## config.mk

```make
export PLATFORM = ihp-sg13g2
export DESIGN_NAME = seg7_scan_driver
export DESIGN_NICKNAME = d
export VERILOG_FILES = /design/src/rtl/seg7_pkg.sv /design/src/rtl/seg7_glyph.sv /design/src/rtl/seg7_scan_driver.sv
export SDC_FILE = /design/constraint.sdc
export NUM_CORES = 1
export LEC_CHECK = 0
export ABC_AREA = 1
export BUFFER_PORTS_ARGS = -buffer_cell sg13g2_buf_1
export CELL_PAD_IN_SITES_DETAIL_PLACEMENT = 0
export CELL_PAD_IN_SITES_GLOBAL_PLACEMENT = 1
export CORE_MARGIN = 24
export CORE_UTILIZATION = 37
export CTS_CLUSTER_DIAMETER = 60
export CTS_CLUSTER_SIZE = 8
export DETAILED_ROUTE_END_ITERATION = 8
export PLACE_DENSITY_LB_ADDON = 0.1
export SLEW_MARGIN = 20
export SYNTH_ARGS = -nofsm -noshare
export SYNTH_HDL_FRONTEND = slang
export SYNTH_HIERARCHICAL = 1
export SYNTH_SLANG_ARGS = --single-unit
```

## constraint.sdc

```tcl
create_clock -name clk -period 1.6 [get_ports clk]
set_input_delay 0.32 -clock clk [delete_from_list [all_inputs] [get_ports clk]]
set_output_delay 0.32 -clock clk [all_outputs]
set_load 0.02 [all_outputs]
```

## src/rtl/seg7_pkg.sv

```systemverilog
// rtl/seg7_pkg.sv - shared glyph constants and helpers for the 7-segment scan driver
package seg7_pkg;

    // Segment bit positions within {g,f,e,d,c,b,a}
    localparam int unsigned SEG_IDX_A = 0;
    localparam int unsigned SEG_IDX_B = 1;
    localparam int unsigned SEG_IDX_C = 2;
    localparam int unsigned SEG_IDX_D = 3;
    localparam int unsigned SEG_IDX_E = 4;
    localparam int unsigned SEG_IDX_F = 5;
    localparam int unsigned SEG_IDX_G = 6;

    localparam logic [6:0] SEG_0     = 7'h3F;
    localparam logic [6:0] SEG_1     = 7'h06;
    localparam logic [6:0] SEG_2     = 7'h5B;
    localparam logic [6:0] SEG_3     = 7'h4F;
    localparam logic [6:0] SEG_4     = 7'h66;
    localparam logic [6:0] SEG_5     = 7'h6D;
    localparam logic [6:0] SEG_6     = 7'h7D;
    localparam logic [6:0] SEG_7     = 7'h07;
    localparam logic [6:0] SEG_8     = 7'h7F;
    localparam logic [6:0] SEG_9     = 7'h6F;
    localparam logic [6:0] SEG_A     = 7'h77;
    localparam logic [6:0] SEG_B     = 7'h7C;
    localparam logic [6:0] SEG_C     = 7'h39;
    localparam logic [6:0] SEG_D     = 7'h5E;
    localparam logic [6:0] SEG_E     = 7'h79;
    localparam logic [6:0] SEG_F     = 7'h71;
    localparam logic [6:0] SEG_BLANK = 7'h00;

    // Never returns less than 1 so single-digit builds still get a legal vector
    function automatic int clog2(input int value);
        int result;
        result = 0;
        while ((1 << result) < value) begin
            result++;
        end
        return (result < 1) ? 1 : result;
    endfunction

endpackage

```

## src/rtl/seg7_glyph.sv

```systemverilog
// rtl/seg7_glyph.sv - 4-bit code to active-high glyph; SEG7_HEX_EN enables A-F glyphs
module seg7_glyph
    import seg7_pkg::*;
(
    input  logic [3:0] code_i,
    output logic [6:0] glyph_o
);

    always_comb begin
        glyph_o = SEG_BLANK;
        case (code_i)
            4'd0:  glyph_o = SEG_0;
            4'd1:  glyph_o = SEG_1;
            4'd2:  glyph_o = SEG_2;
            4'd3:  glyph_o = SEG_3;
            4'd4:  glyph_o = SEG_4;
            4'd5:  glyph_o = SEG_5;
            4'd6:  glyph_o = SEG_6;
            4'd7:  glyph_o = SEG_7;
            4'd8:  glyph_o = SEG_8;
            4'd9:  glyph_o = SEG_9;
`ifdef SEG7_HEX_EN
            4'd10: glyph_o = SEG_A;
            4'd11: glyph_o = SEG_B;
            4'd12: glyph_o = SEG_C;
            4'd13: glyph_o = SEG_D;
            4'd14: glyph_o = SEG_E;
            4'd15: glyph_o = SEG_F;
`else
            default: glyph_o = SEG_BLANK;
`endif
        endcase
    end

endmodule

```

## src/rtl/seg7_scan_driver.sv

```systemverilog
// rtl/seg7_scan_driver.sv - multiplexed 7-segment scan driver with frame-coherent update; SEG7_HEX_EN selects hex glyphs
module seg7_scan_driver
    import seg7_pkg::*;
#(
    parameter int DIGITS         = 4,
    parameter int SCAN_DIV       = 1000,
    parameter bit SEG_ACTIVE_LOW = 1'b0,
    parameter bit SEL_ACTIVE_LOW = 1'b0
) (
    input  logic                  clk,
    input  logic                  rst_n,
    input  logic [4*DIGITS-1:0]   num,
    input  logic [DIGITS-1:0]     dp_in,
    input  logic                  load,
    input  logic                  blank_lz,
    output logic [6:0]            seg7,
    output logic                  dp,
    output logic [DIGITS-1:0]     dig_sel,
    output logic                  frame_done
);

    localparam int IDX_W = clog2(DIGITS);
    localparam int CNT_W = clog2(SCAN_DIV);
    localparam logic [6:0]        SEG_OFF = {7{SEG_ACTIVE_LOW}};
    localparam logic [DIGITS-1:0] SEL_OFF = {DIGITS{SEL_ACTIVE_LOW}};

    logic [CNT_W-1:0]    cnt_q, cnt_d;
    logic [IDX_W-1:0]    idx_q, idx_d;
    logic [4*DIGITS-1:0] shadow_num_q, shadow_num_d, active_num_q, active_num_d;
    logic [DIGITS-1:0]   shadow_dp_q, shadow_dp_d, active_dp_q, active_dp_d;
    logic                pending_q, pending_d;
    logic [6:0]          seg7_q;
    logic                dp_q;
    logic [DIGITS-1:0]   dig_sel_q;
    logic                frame_done_q;

    logic                wrap, boundary, run_zero;
    logic [DIGITS-1:0]   lz_blank, sel_onehot;
    logic [3:0]          cur_code;
    logic [6:0]          glyph_raw, seg_on;

    assign wrap     = (cnt_q == CNT_W'(SCAN_DIV - 1));
    assign boundary = wrap && (idx_q == IDX_W'(DIGITS - 1));

    always_comb begin
        cnt_d        = wrap ? '0 : cnt_q + CNT_W'(1);
        idx_d        = idx_q;
        shadow_num_d = shadow_num_q;
        shadow_dp_d  = shadow_dp_q;
        active_num_d = active_num_q;
        active_dp_d  = active_dp_q;
        pending_d    = pending_q;
        if (wrap) begin
            idx_d = (idx_q == IDX_W'(DIGITS - 1)) ? '0 : idx_q + IDX_W'(1);
        end
        if (load) begin
            shadow_num_d = num;
            shadow_dp_d  = dp_in;
            pending_d    = 1'b1;
        end
        // Display content only swaps at a frame boundary; a coincident load bypasses the shadow
        if (boundary) begin
            if (load) begin
                active_num_d = num;
                active_dp_d  = dp_in;
                pending_d    = 1'b0;
            end else if (pending_q) begin
                active_num_d = shadow_num_q;
                active_dp_d  = shadow_dp_q;
                pending_d    = 1'b0;
            end
        end
    end

    // A digit is blanked when it and every digit above it are zero; digit 0 never blanks
    always_comb begin
        lz_blank = '0;
        run_zero = blank_lz;
        for (int k = DIGITS - 1; k >= 1; k--) begin
            run_zero    = run_zero && (active_num_q[4*k +: 4] == 4'd0);
            lz_blank[k] = run_zero;
        end
    end

    always_comb begin
        sel_onehot = '0;
        for (int k = 0; k < DIGITS; k++) begin
            sel_onehot[k] = (idx_q == IDX_W'(k));
        end
    end

    assign cur_code = active_num_q[{idx_q, 2'b00} +: 4];
    assign seg_on   = lz_blank[idx_q] ? SEG_BLANK : glyph_raw;

    seg7_glyph u_glyph (
        .code_i  (cur_code),
        .glyph_o (glyph_raw)
    );

    always_ff @(posedge clk or negedge rst_n) begin
        if (!rst_n) begin
            cnt_q        <= '0;
            idx_q        <= '0;
            shadow_num_q <= '0;
            shadow_dp_q  <= '0;
            active_num_q <= '0;
            active_dp_q  <= '0;
            pending_q    <= 1'b0;
            seg7_q       <= SEG_OFF;
            dp_q         <= SEG_ACTIVE_LOW;
            dig_sel_q    <= SEL_OFF;
            frame_done_q <= 1'b0;
        end else begin
            cnt_q        <= cnt_d;
            idx_q        <= idx_d;
            shadow_num_q <= shadow_num_d;
            shadow_dp_q  <= shadow_dp_d;
            active_num_q <= active_num_d;
            active_dp_q  <= active_dp_d;
            pending_q    <= pending_d;
            seg7_q       <= seg_on ^ SEG_OFF;
            dp_q         <= active_dp_q[idx_q] ^ SEG_ACTIVE_LOW;
            dig_sel_q    <= (cnt_q == '0) ? SEL_OFF : (sel_onehot ^ SEL_OFF);
            frame_done_q <= boundary;
        end
    end

    assign seg7       = seg7_q;
    assign dp         = dp_q;
    assign dig_sel    = dig_sel_q;
    assign frame_done = frame_done_q;

endmodule
```

==> results of run 1 <==
## cells in the final DEF, fill, tap and decap left out, types with 6 or more instances in the layout
master / instances
buf_1: 58
buf_2: 6
buf_8: 16
dfrbpq_1: 66
inv_1: 27
mux2_1: 20
nand2_1: 70
nand3_1: 29
nor2_1: 22
nor2b_1: 12
o21ai_1: 8
## path summary, 6_finish.rpt
check                      startpoint                to  slack, ns
hold / removal                num[11]  shadow_num_q[11]       0.19
max in group asynchronous       rst_n   shadow_num_q[2]       0.91
hold reg to reg              cnt_q[0]          cnt_q[0]       0.28
min in group asynchronous       rst_n           seg7[0]       0.31
setup reg to reg             idx_q[0]           seg7[3]       0.18
setup / recovery             idx_q[0]           seg7[3]       0.18
## metal layers
metal / up-vias / GRT usage / wire (um)
Metal5: - / 0 / 0
Metal4: 0 / 0 / 67
Metal3: 14 / 0.0783 / 4140
Metal2: 906 / 0.112 / 4590
Metal1: 1164 / - / -
## cells by family after synthesis
logic type      after synthesis  share of synthesized area
mux                          20                     0.0685
xor+xnor                      2                    0.00548
compound gates               20                     0.0376
flops                        66                      0.610
simple gates                153                      0.237
buf+inv                      28                     0.0414
## per-stage QoR
step	total power [uW]	area, um2	setup WS [ns]	hold WS, ns	std cells
2_1_floorplan	2300	5300	0.430	0.260	289
3_3_place_gp	2360	5670	0.160	0.278	344
3_5_place_dp	2360	5670	0.172	0.282	344
4_1_cts	3630	6140	0.162	0.174	375
5_1_grt	3720	6150	0.0130	0.151	375
6_report	3590	6150	0.181	0.188	375
## registers in the layout (all words and copies together) (netlist names)
signal	flops
active_dp_q	4
active_num_q	16
cnt_q	10
dig_sel	4
dp	1
frame_done	1
idx_q	2
pending_q	1
seg7	7
shadow_dp_q	4
shadow_num_q	16
## power breakdown
group | internal [uW] | switching [uW] | total, uW
sequential | 2230 | 7.06 | 2240
clock | 779 | 477 | 1260
combinational | 45.6 | 47.6 | 93.3
## cell type report
cell class,count,area [um2]
clock inverters,14,76.2
inverters,19,118
multi-input cells,195,1850
repair buffers,64,475
flip-flops and latches,66,3230
fillers,878,7860
clock buffers,17,392
## what timing repair did
item	in CTS	in global routing
resized for setup	0	1
hold buffers	0	0
endpoints found under the setup margin	0	1
==> summary.txt, run 1 <==
Setup CP Type: flop to flop
# rows: 31
Antenna Nets Post-Route: 0
Skew final: 0.00269 ns
Synth area leader: dfrbpq_1
Core box area: 0.0140 mm2
Mean Syn Cell Area: 18.3 um2
Port bufs: 36
Chip height: 168 um
Most frequent cell after synthesis: nand2_1
Global Route Usage Sum: 0.0466
Max incr delay on CP: 0.26 ns
Levels on crit path: 11
Commonest cells post-synth: nand2_1 (70), dfrbpq_1 (66), nand3_1 (29)
Clock sinks: 66
H-tree depth: 4
Fmax: 0.705 GHz
Worst Reg2Reg Path Length in Cells: 11
Max_slew headroom: 0.849
Vias/cell: 5.56
Tap cells: 0
Util after Layout: 0.439
Violated checks: fanout limit
Syn nets: 313
WL/cell: 23.5 um
Ant diodes: 0
Yosys warnings: 4
Lkg Pwr: 0.516 uW
Post-CTS Setup Bufs: 0
Post-Syn Area: 0.00530 mm2
Final hold viol count: 0
Routed WL: 8790 um
CP Cell Sequence: nand2_1 -> inv_2 -> a22oi_1 -> o21ai_1 -> inv_4 -> a21oi_2 -> nand2_2 -> nand2_1 -> nand2_1 -> nand2_1 -> nor2b_1
Global-route wire length before repair: 14600 um
Top_reg_cell synth: dfrbpq_1
Antenna violations before repair: 0
Die area: 0.0281 mm2
Clock-pin slew reported for the worst setup and hold paths after clock tree synthesis: 0.03 ns
Critical Path End Type: flop
Slew @ Worst Pin: 0.380 ns
Max-capacitance violation count: 0
Max Slew Vio Count: 0
TritonCTS clock tree: done
Period utilization: 0.887
Pins over their fanout limit: 1
Num CTS Buffers: 17
Worst Path Max Fanout: 7
Remaining Overflow, GRT: 0
Setup Viol. Count Final: 0
Worst Hold Path Cells: 2
Final net count: 387
Critical Path AT: 1.63 ns
Hold Crit Class: input pin to flop
Worst Path Required: 1.81 ns
Ranking of synthesized cells by area: dfrbpq_1 (61%), nand2_1 (9.6%), mux2_1 (6.8%)
RSZ-0062 raised after global routing: no
Root Buffer: buf_4
Placer Congestion: 0.484
Final HPWL DP: 6760 um
Detailed Routing Iterations Pass 1: 6
CP bufs+invs: 2
Synth Register Bits: 66
CP max stage cell: dfrbpq_1
Worst setup SP type: flop
I/O pins: 37
Post-synth top area share: 0.610
Clock latency at the later pin of the worst-skew pair: 0.33 ns
Post-synth cell types: 26
CP top delay family: simple AND/OR/NAND/NOR gates
Peak supply drop: 5.17 mV
PD cells: 584 mW/mm2
Vias: 2084
Status: finished, violations left
Final min period: 1.42 ns
Post-synthesis sequential area ratio: 0.610
Vias in the first global route: 2387
Initial Utilization: 0.378
Pin count of the biggest net entering global routing: 17
DIE WIDTH: 168 um
Area Overhead vs Synth: 16.0%
Clock tree buffer depth: 2
Drt first-iter violations: 68
Share of layout cells above drive strength 1: 0.104
DR DRC count: 0
Final TNS setup: 0 ns
Cell count after synthesis: 289
Most numerous cell on the critical path: nand2_1
Note: power is estimated with default switching activity, not from simulation.
==> run 2, diff against run 1 <==
==> constraint.sdc (replaced) <==
create_clock -name clk -period 1.6 [get_ports clk]
set_input_delay 0.08 -clock clk [delete_from_list [all_inputs] [get_ports clk]]
set_output_delay 0.08 -clock clk [all_outputs]
set_load 0.02 [all_outputs]
==> run 2 against run 1 <==
Net effect:
- the run still ends with fanout limit unresolved
- combinational power rose by 30%
- die area unchanged
- sequential share of layout area is 2.3 points lower
- global-route usage is 0.11 points higher
- utilization increased by 2.0 points
- critical path depth did not move
- worst hold slack worse by 0.14 ns
- power increased by 0.97%
- sequential power about the same
- register-to-register slack gained 0.04 ns
- design area rose by 4.7%
==> summary.txt, run 2 (synthesis gave the netlist of run 1 again) <==
Worst Path Required: 1.81 ns
Slew @ Worst Pin: 0.381 ns
Hold_buf cts: 20
Port bufs: 36
Multi-input gate area: 0.00185 mm2
DR DRC count: 0
Tap cells: 0
Violated checks: fanout limit
Setup Viol. Count Final: 0
Global-route wire length before repair: 15200 um
Remaining Overflow, GRT: 0
Final TNS setup: 0 ns
Max_slew headroom: 0.848
Global Route Usage Sum: 0.0477
Area after DPL: 0.00564 mm2
Vias: 2201
Max Slew Vio Count: 0
TritonCTS clock tree: done
Vias in the first global route: 2439
Most frequent cells in the layout: nand2_1 (70), dfrbpq_1 (66), buf_1 (56)
Skew final: 0.00931 ns
Final net count: 402
Vias/cell: 5.64
Post-CTS Setup Bufs: 0
Critical Path AT: 1.60 ns
Pins over their fanout limit: 1
Root Buffer: buf_4
# rows: 31
DIE WIDTH: 168 um
Num CTS Buffers: 17
Routed WL: 9090 um
Seq. cell area: 0.00323 mm2
Setup CP Type: flop to flop
Worst Path Max Fanout: 6
Antenna Nets Post-Route: 0
Core box area: 0.0140 mm2
I/O pins: 37
Clock latency at the later pin of the worst-skew pair: 0.34 ns
Fmax: 0.723 GHz
RSZ-0062 raised after global routing: no
Max-capacitance violation count: 0
Placer Congestion: 0.483
Drt first-iter violations: 92
Util after Layout: 0.459
Biggest regs: active_num_q: 16 flops, shadow_num_q: 16 flops, cnt_q: 10 flops
Clock-pin slew reported for the worst setup and hold paths after clock tree synthesis: 0.03 ns
Share of layout cells above drive strength 1: 0.0897
Clock sinks: 66
Critical Path End Type: flop
PD cells: 564 mW/mm2
Die area: 0.0281 mm2
Detailed Routing Iterations Pass 1: 4
Final min period: 1.38 ns
Peak supply drop: 6.22 mV
Area Overhead vs Synth: 21.4%
Fillcell total: 850
Hold Crit Class: input pin to asynchronous set/reset pin
Clock tree buffer depth: 2
Lkg Pwr: 0.507 uW
Antenna violations before repair: 0
Final HPWL DP: 6800 um
Period utilization: 0.864
Commonest non-fill, non-tap cell in the layout: nand2_1
Pin count of the biggest net entering global routing: 17
WL/cell: 23.3 um
Chip height: 168 um
Worst setup SP type: flop
Ant diodes: 0
Status: finished, violations left
Final instance area: 0.00643 mm2
Initial Utilization: 0.378
Final hold viol count: 0
Gates resized, CTS repair: 0
H-tree depth: 4
==> run 2: cell count changes in the layout (fill, tap and decap cells not counted), sizes merged <==
cell / previous run / this run
buf: 81 / 76
dlygate4sd3: 0 / 20
==> run 2: report_power, final <==
part	switching (uW)	internal (uW)	total (uW)
clock	484	779	1260
sequential	7.88	2230	2240
combinational	50.7	70.3	121
==> run 2: area by class of cell <==
class | instances | share of cell area
multi-input cells | 195 | 0.287
flip-flops and latches | 66 | 0.503
clock inverters | 14 | 0.0118
repair buffers | 79 | 0.119
inverters | 19 | 0.0183
clock buffers | 17 | 0.0609
==> run 2: critical path: stages (launching register included) <==
cell and delay, ns:
dfrbpq_1 0.23, inv_1 0.06, nor2_1 0.20, a22oi_1 0.13
o21ai_1 0.19, inv_4 0.07, a21oi_2 0.10, nand2_2 0.07
nand2_1 0.04, nand2_1 0.05, nand2_1 0.03, nor2b_1 0.09
==> run 2: path summary, 6_finish.rpt <==
path	startpoint	end	slack, ns	cells after the start
worst max-delay path	idx_q[1]	seg7[3]	0.22	11
worst min-delay path	rst_n	active_num_q[12]	0.05	1
worst max register to register	idx_q[1]	seg7[3]	0.22	11
worst min register to register	cnt_q[0]	cnt_q[0]	0.28	1
max in group asynchronous	rst_n	shadow_num_q[0]	1.06	3
min in group clk	blank_lz	seg7[3]	0.07	4
==> run 2: per-stage QoR <==
| step | hold WS, ns | power, uW | instances | worst slack [ns] |
|---|---|---|---|---|
| 2_1_floorplan | 0.177 | 2300 | 289 | 0.430 |
| 3_3_place_gp | 0.274 | 2350 | 339 | 0.286 |
| 3_5_place_dp | 0.275 | 2360 | 339 | 0.206 |
| 4_1_cts | 0.0486 | 3660 | 390 | 0.197 |
| 5_1_grt | 0.0280 | 3750 | 390 | 0.0604 |
| 6_report | 0.0480 | 3630 | 390 | 0.218 |
==> run 2: per-layer routing <==
| metal | GRT usage | wire (um) | vias to the layer above |
|---|---|---|---|
| Metal4 | 0 | 113 | 0 |
| Metal1 | - | - | 1194 |
| Metal2 | 0.114 | 4730 | 976 |
| Metal3 | 0.0804 | 4250 | 31 |
| Metal5 | 0 | 0 | - |
==> run 3, diff against run 2 <==
--- a/config.mk
+++ b/config.mk
@@ -9,6 +9,7 @@
 export BUFFER_PORTS_ARGS = -buffer_cell sg13g2_buf_1
 export CELL_PAD_IN_SITES_DETAIL_PLACEMENT = 0
 export CELL_PAD_IN_SITES_GLOBAL_PLACEMENT = 1
+export CORE_ASPECT_RATIO = 0.8
 export CORE_MARGIN = 24
 export CORE_UTILIZATION = 37
 export CTS_CLUSTER_DIAMETER = 60
==> run 3 against run 2 <==
Net effect:
- the run still ends with fanout limit unresolved
- global-route usage fell by 0.25 points
- via count fell by 2.9%
- setup slack got worse by 0.039 ns
- design area rose by 0.42%
- count of clock-buffer cells in the layout did not move
- power barely moved
- die area rose by 0.26%
- combinational power barely moved
- clock power barely moved
- worst hold slack improved by 0.029 ns
- largest cell class unchanged
- largest power group unchanged
- highest routed layer is now Metal5
==> summary.txt, run 3 (synthesis gave the netlist of run 1 again) <==
# rows: 27
Routed wl Metal3: 4220 um
RSZ-0062 raised after global routing: no
Final TNS setup: 0 ns
DR WL Metal4: 22 um
Period utilization: 0.888
Hold_buf cts: 21
Die area: 0.0282 mm2
Fmax: 0.704 GHz
Worst Hold Path Cells: 4
Detailed Routing Iterations Pass 1: 4
Lkg Pwr: 0.484 uW
Setup Viol. Count Final: 0
Vias: 2138
Critical Path AT: 1.63 ns
Commonest non-fill, non-tap cell in the layout: nand2_1
Port bufs: 36
Worst reg2reg startpoint: idx_q[1]
Most frequent cells in the layout: nand2_1 (70), dfrbpq_1 (66), buf_1 (62)
Chip height: 155 um
Worst Path Required: 1.81 ns
Remaining Overflow, GRT: 0
Peak supply drop: 8.53 mV
Final HPWL DP: 6700 um
Vias in the first global route: 2356
Final instance area: 0.00646 mm2
Drt first-iter violations: 105
CP max stage cell: dfrbpq_1
Final net count: 406
Ant diodes: 0
Area after DPL: 0.00565 mm2
WL/cell: 22.2 um
Pin count of the biggest net entering global routing: 17
Hold Path End: seg7[3]
H-tree depth: 4
Metal2 wire length: 4490 um
Clock sinks: 66
Max Slew Vio Count: 0
Initial Utilization: 0.389
Fillcell total: 799
Biggest regs: active_num_q: 16 flops, shadow_num_q: 16 flops, cnt_q: 10 flops
Clock-pin slew reported for the worst setup and hold paths after clock tree synthesis: 0.03 ns
Final min period: 1.42 ns
Antenna violations before repair: 0
Gates resized, CTS repair: 0
R2R Setup Slk: 0.18 ns
HP Start: blank_lz
Antenna Nets Post-Route: 0
Num CTS Buffers: 17
Status: finished, violations left
Slew @ Worst Pin: 0.398 ns
Most numerous cell on the critical path: nand2_1
Tap cells: 0
TritonCTS clock tree: done
Worst setup SP type: flop
Pins over their fanout limit: 1
Final hold viol count: 0
Skew final: 0.00427 ns
Clock latency at the later pin of the worst-skew pair: 0.33 ns
Max_slew headroom: 0.841
Post-CTS Setup Bufs: 0
Setup CP Type: flop to flop
Worst Reg2Reg Path Length in Cells: 11
Routed WL: 8730 um
I/O pins: 37
Max-capacitance violation count: 0
Share of layout cells above drive strength 1: 0.0812
Worst r2r dst: seg7[3]
Global-route wire length before repair: 14200 um
Core box area: 0.0136 mm2
Vias/cell: 5.43
Critical Path End Type: flop
Placer Congestion: 0.489
DIE WIDTH: 182 um
Global Route Usage Sum: 0.0452
PD cells: 561 mW/mm2
Worst Path Max Fanout: 6
Max incr delay on CP: 0.24 ns
Root Buffer: buf_4
Violated checks: fanout limit
Clock tree buffer depth: 2
CP Cell Sequence: inv_1 -> nor2_1 -> a22oi_1 -> o21ai_1 -> inv_4 -> a21oi_2 -> nand2_2 -> nand2_1 -> nand2_1 -> nand2_1 -> nor2b_1
DR DRC count: 0
Area Overhead vs Synth: 21.9%
Hold Crit Class: input pin to flop
-- run 3: cell types whose count changed in the layout (fill, tap and decap cells not counted) --
cell	before	now
buf_1	56	62
buf_2	2	0
buf_4	2	1
dlygate4sd3_1	20	21
-- run 3: routing by layer --
metal / part of all wire / global-route usage / up-vias
Metal1: - / - / 1203
Metal2: 0.51 / 0.101 / 920
Metal3: 0.48 / 0.0818 / 13
Metal4: 0.0025 / 0 / 2
Metal5: 0.00011 / 0 / -
-- run 3: critical path: cells and delay by family, from the launching register on --
kind                   cells  cell delay, ns
and+or+nand+nor            6            0.49
AOI/OAI and AO/OA          3            0.44
DFF                        1            0.24
buffers and inverters      2            0.14
-- run 3: final cells by class --
type	instances	area (um2)	share of cell area
clock buffer	17	392	0.0607
clock inverter	14	76.2	0.0118
inverter	19	118	0.0183
multi-input combinational	195	1850	0.286
sequential	66	3230	0.501
timing repair buffer	83	793	0.123
-- run 3: stage by stage --
stage,util,worst slack (ns),instances,hold slack [ns],total power [uW]
2_1_floorplan,-,0.430,289,0.177,2300
3_3_place_gp,0.415,0.294,342,0.273,2350
3_5_place_dp,0.415,0.197,342,0.281,2350
4_1_cts,0.474,0.191,394,0.0721,3660
5_1_grt,0.474,0.0356,394,0.0670,3750
6_report,0.474,0.179,394,0.0769,3630
-- run 3: how the worst max path moves through the flow --
stage                         from      end  slack [ns]  cells past startpoint
after global routing      idx_q[1]  seg7[3]        0.04                     11
final                     idx_q[1]  seg7[3]        0.18                     11
after detailed placement  idx_q[1]  seg7[3]        0.20                     11
after global placement    idx_q[1]  seg7[3]        0.29                     11
after CTS                 idx_q[1]  seg7[3]        0.19                     11
after floorplan           idx_q[1]  seg7[3]        0.43                     11
-- run 3: power breakdown --
| group | switching, uW | internal (uW) |
|---|---|---|
| logic | 48.1 | 71.3 |
| registers | 7.07 | 2230 |
| clock network | 486 | 779 |
| total | 542 | 3080 |
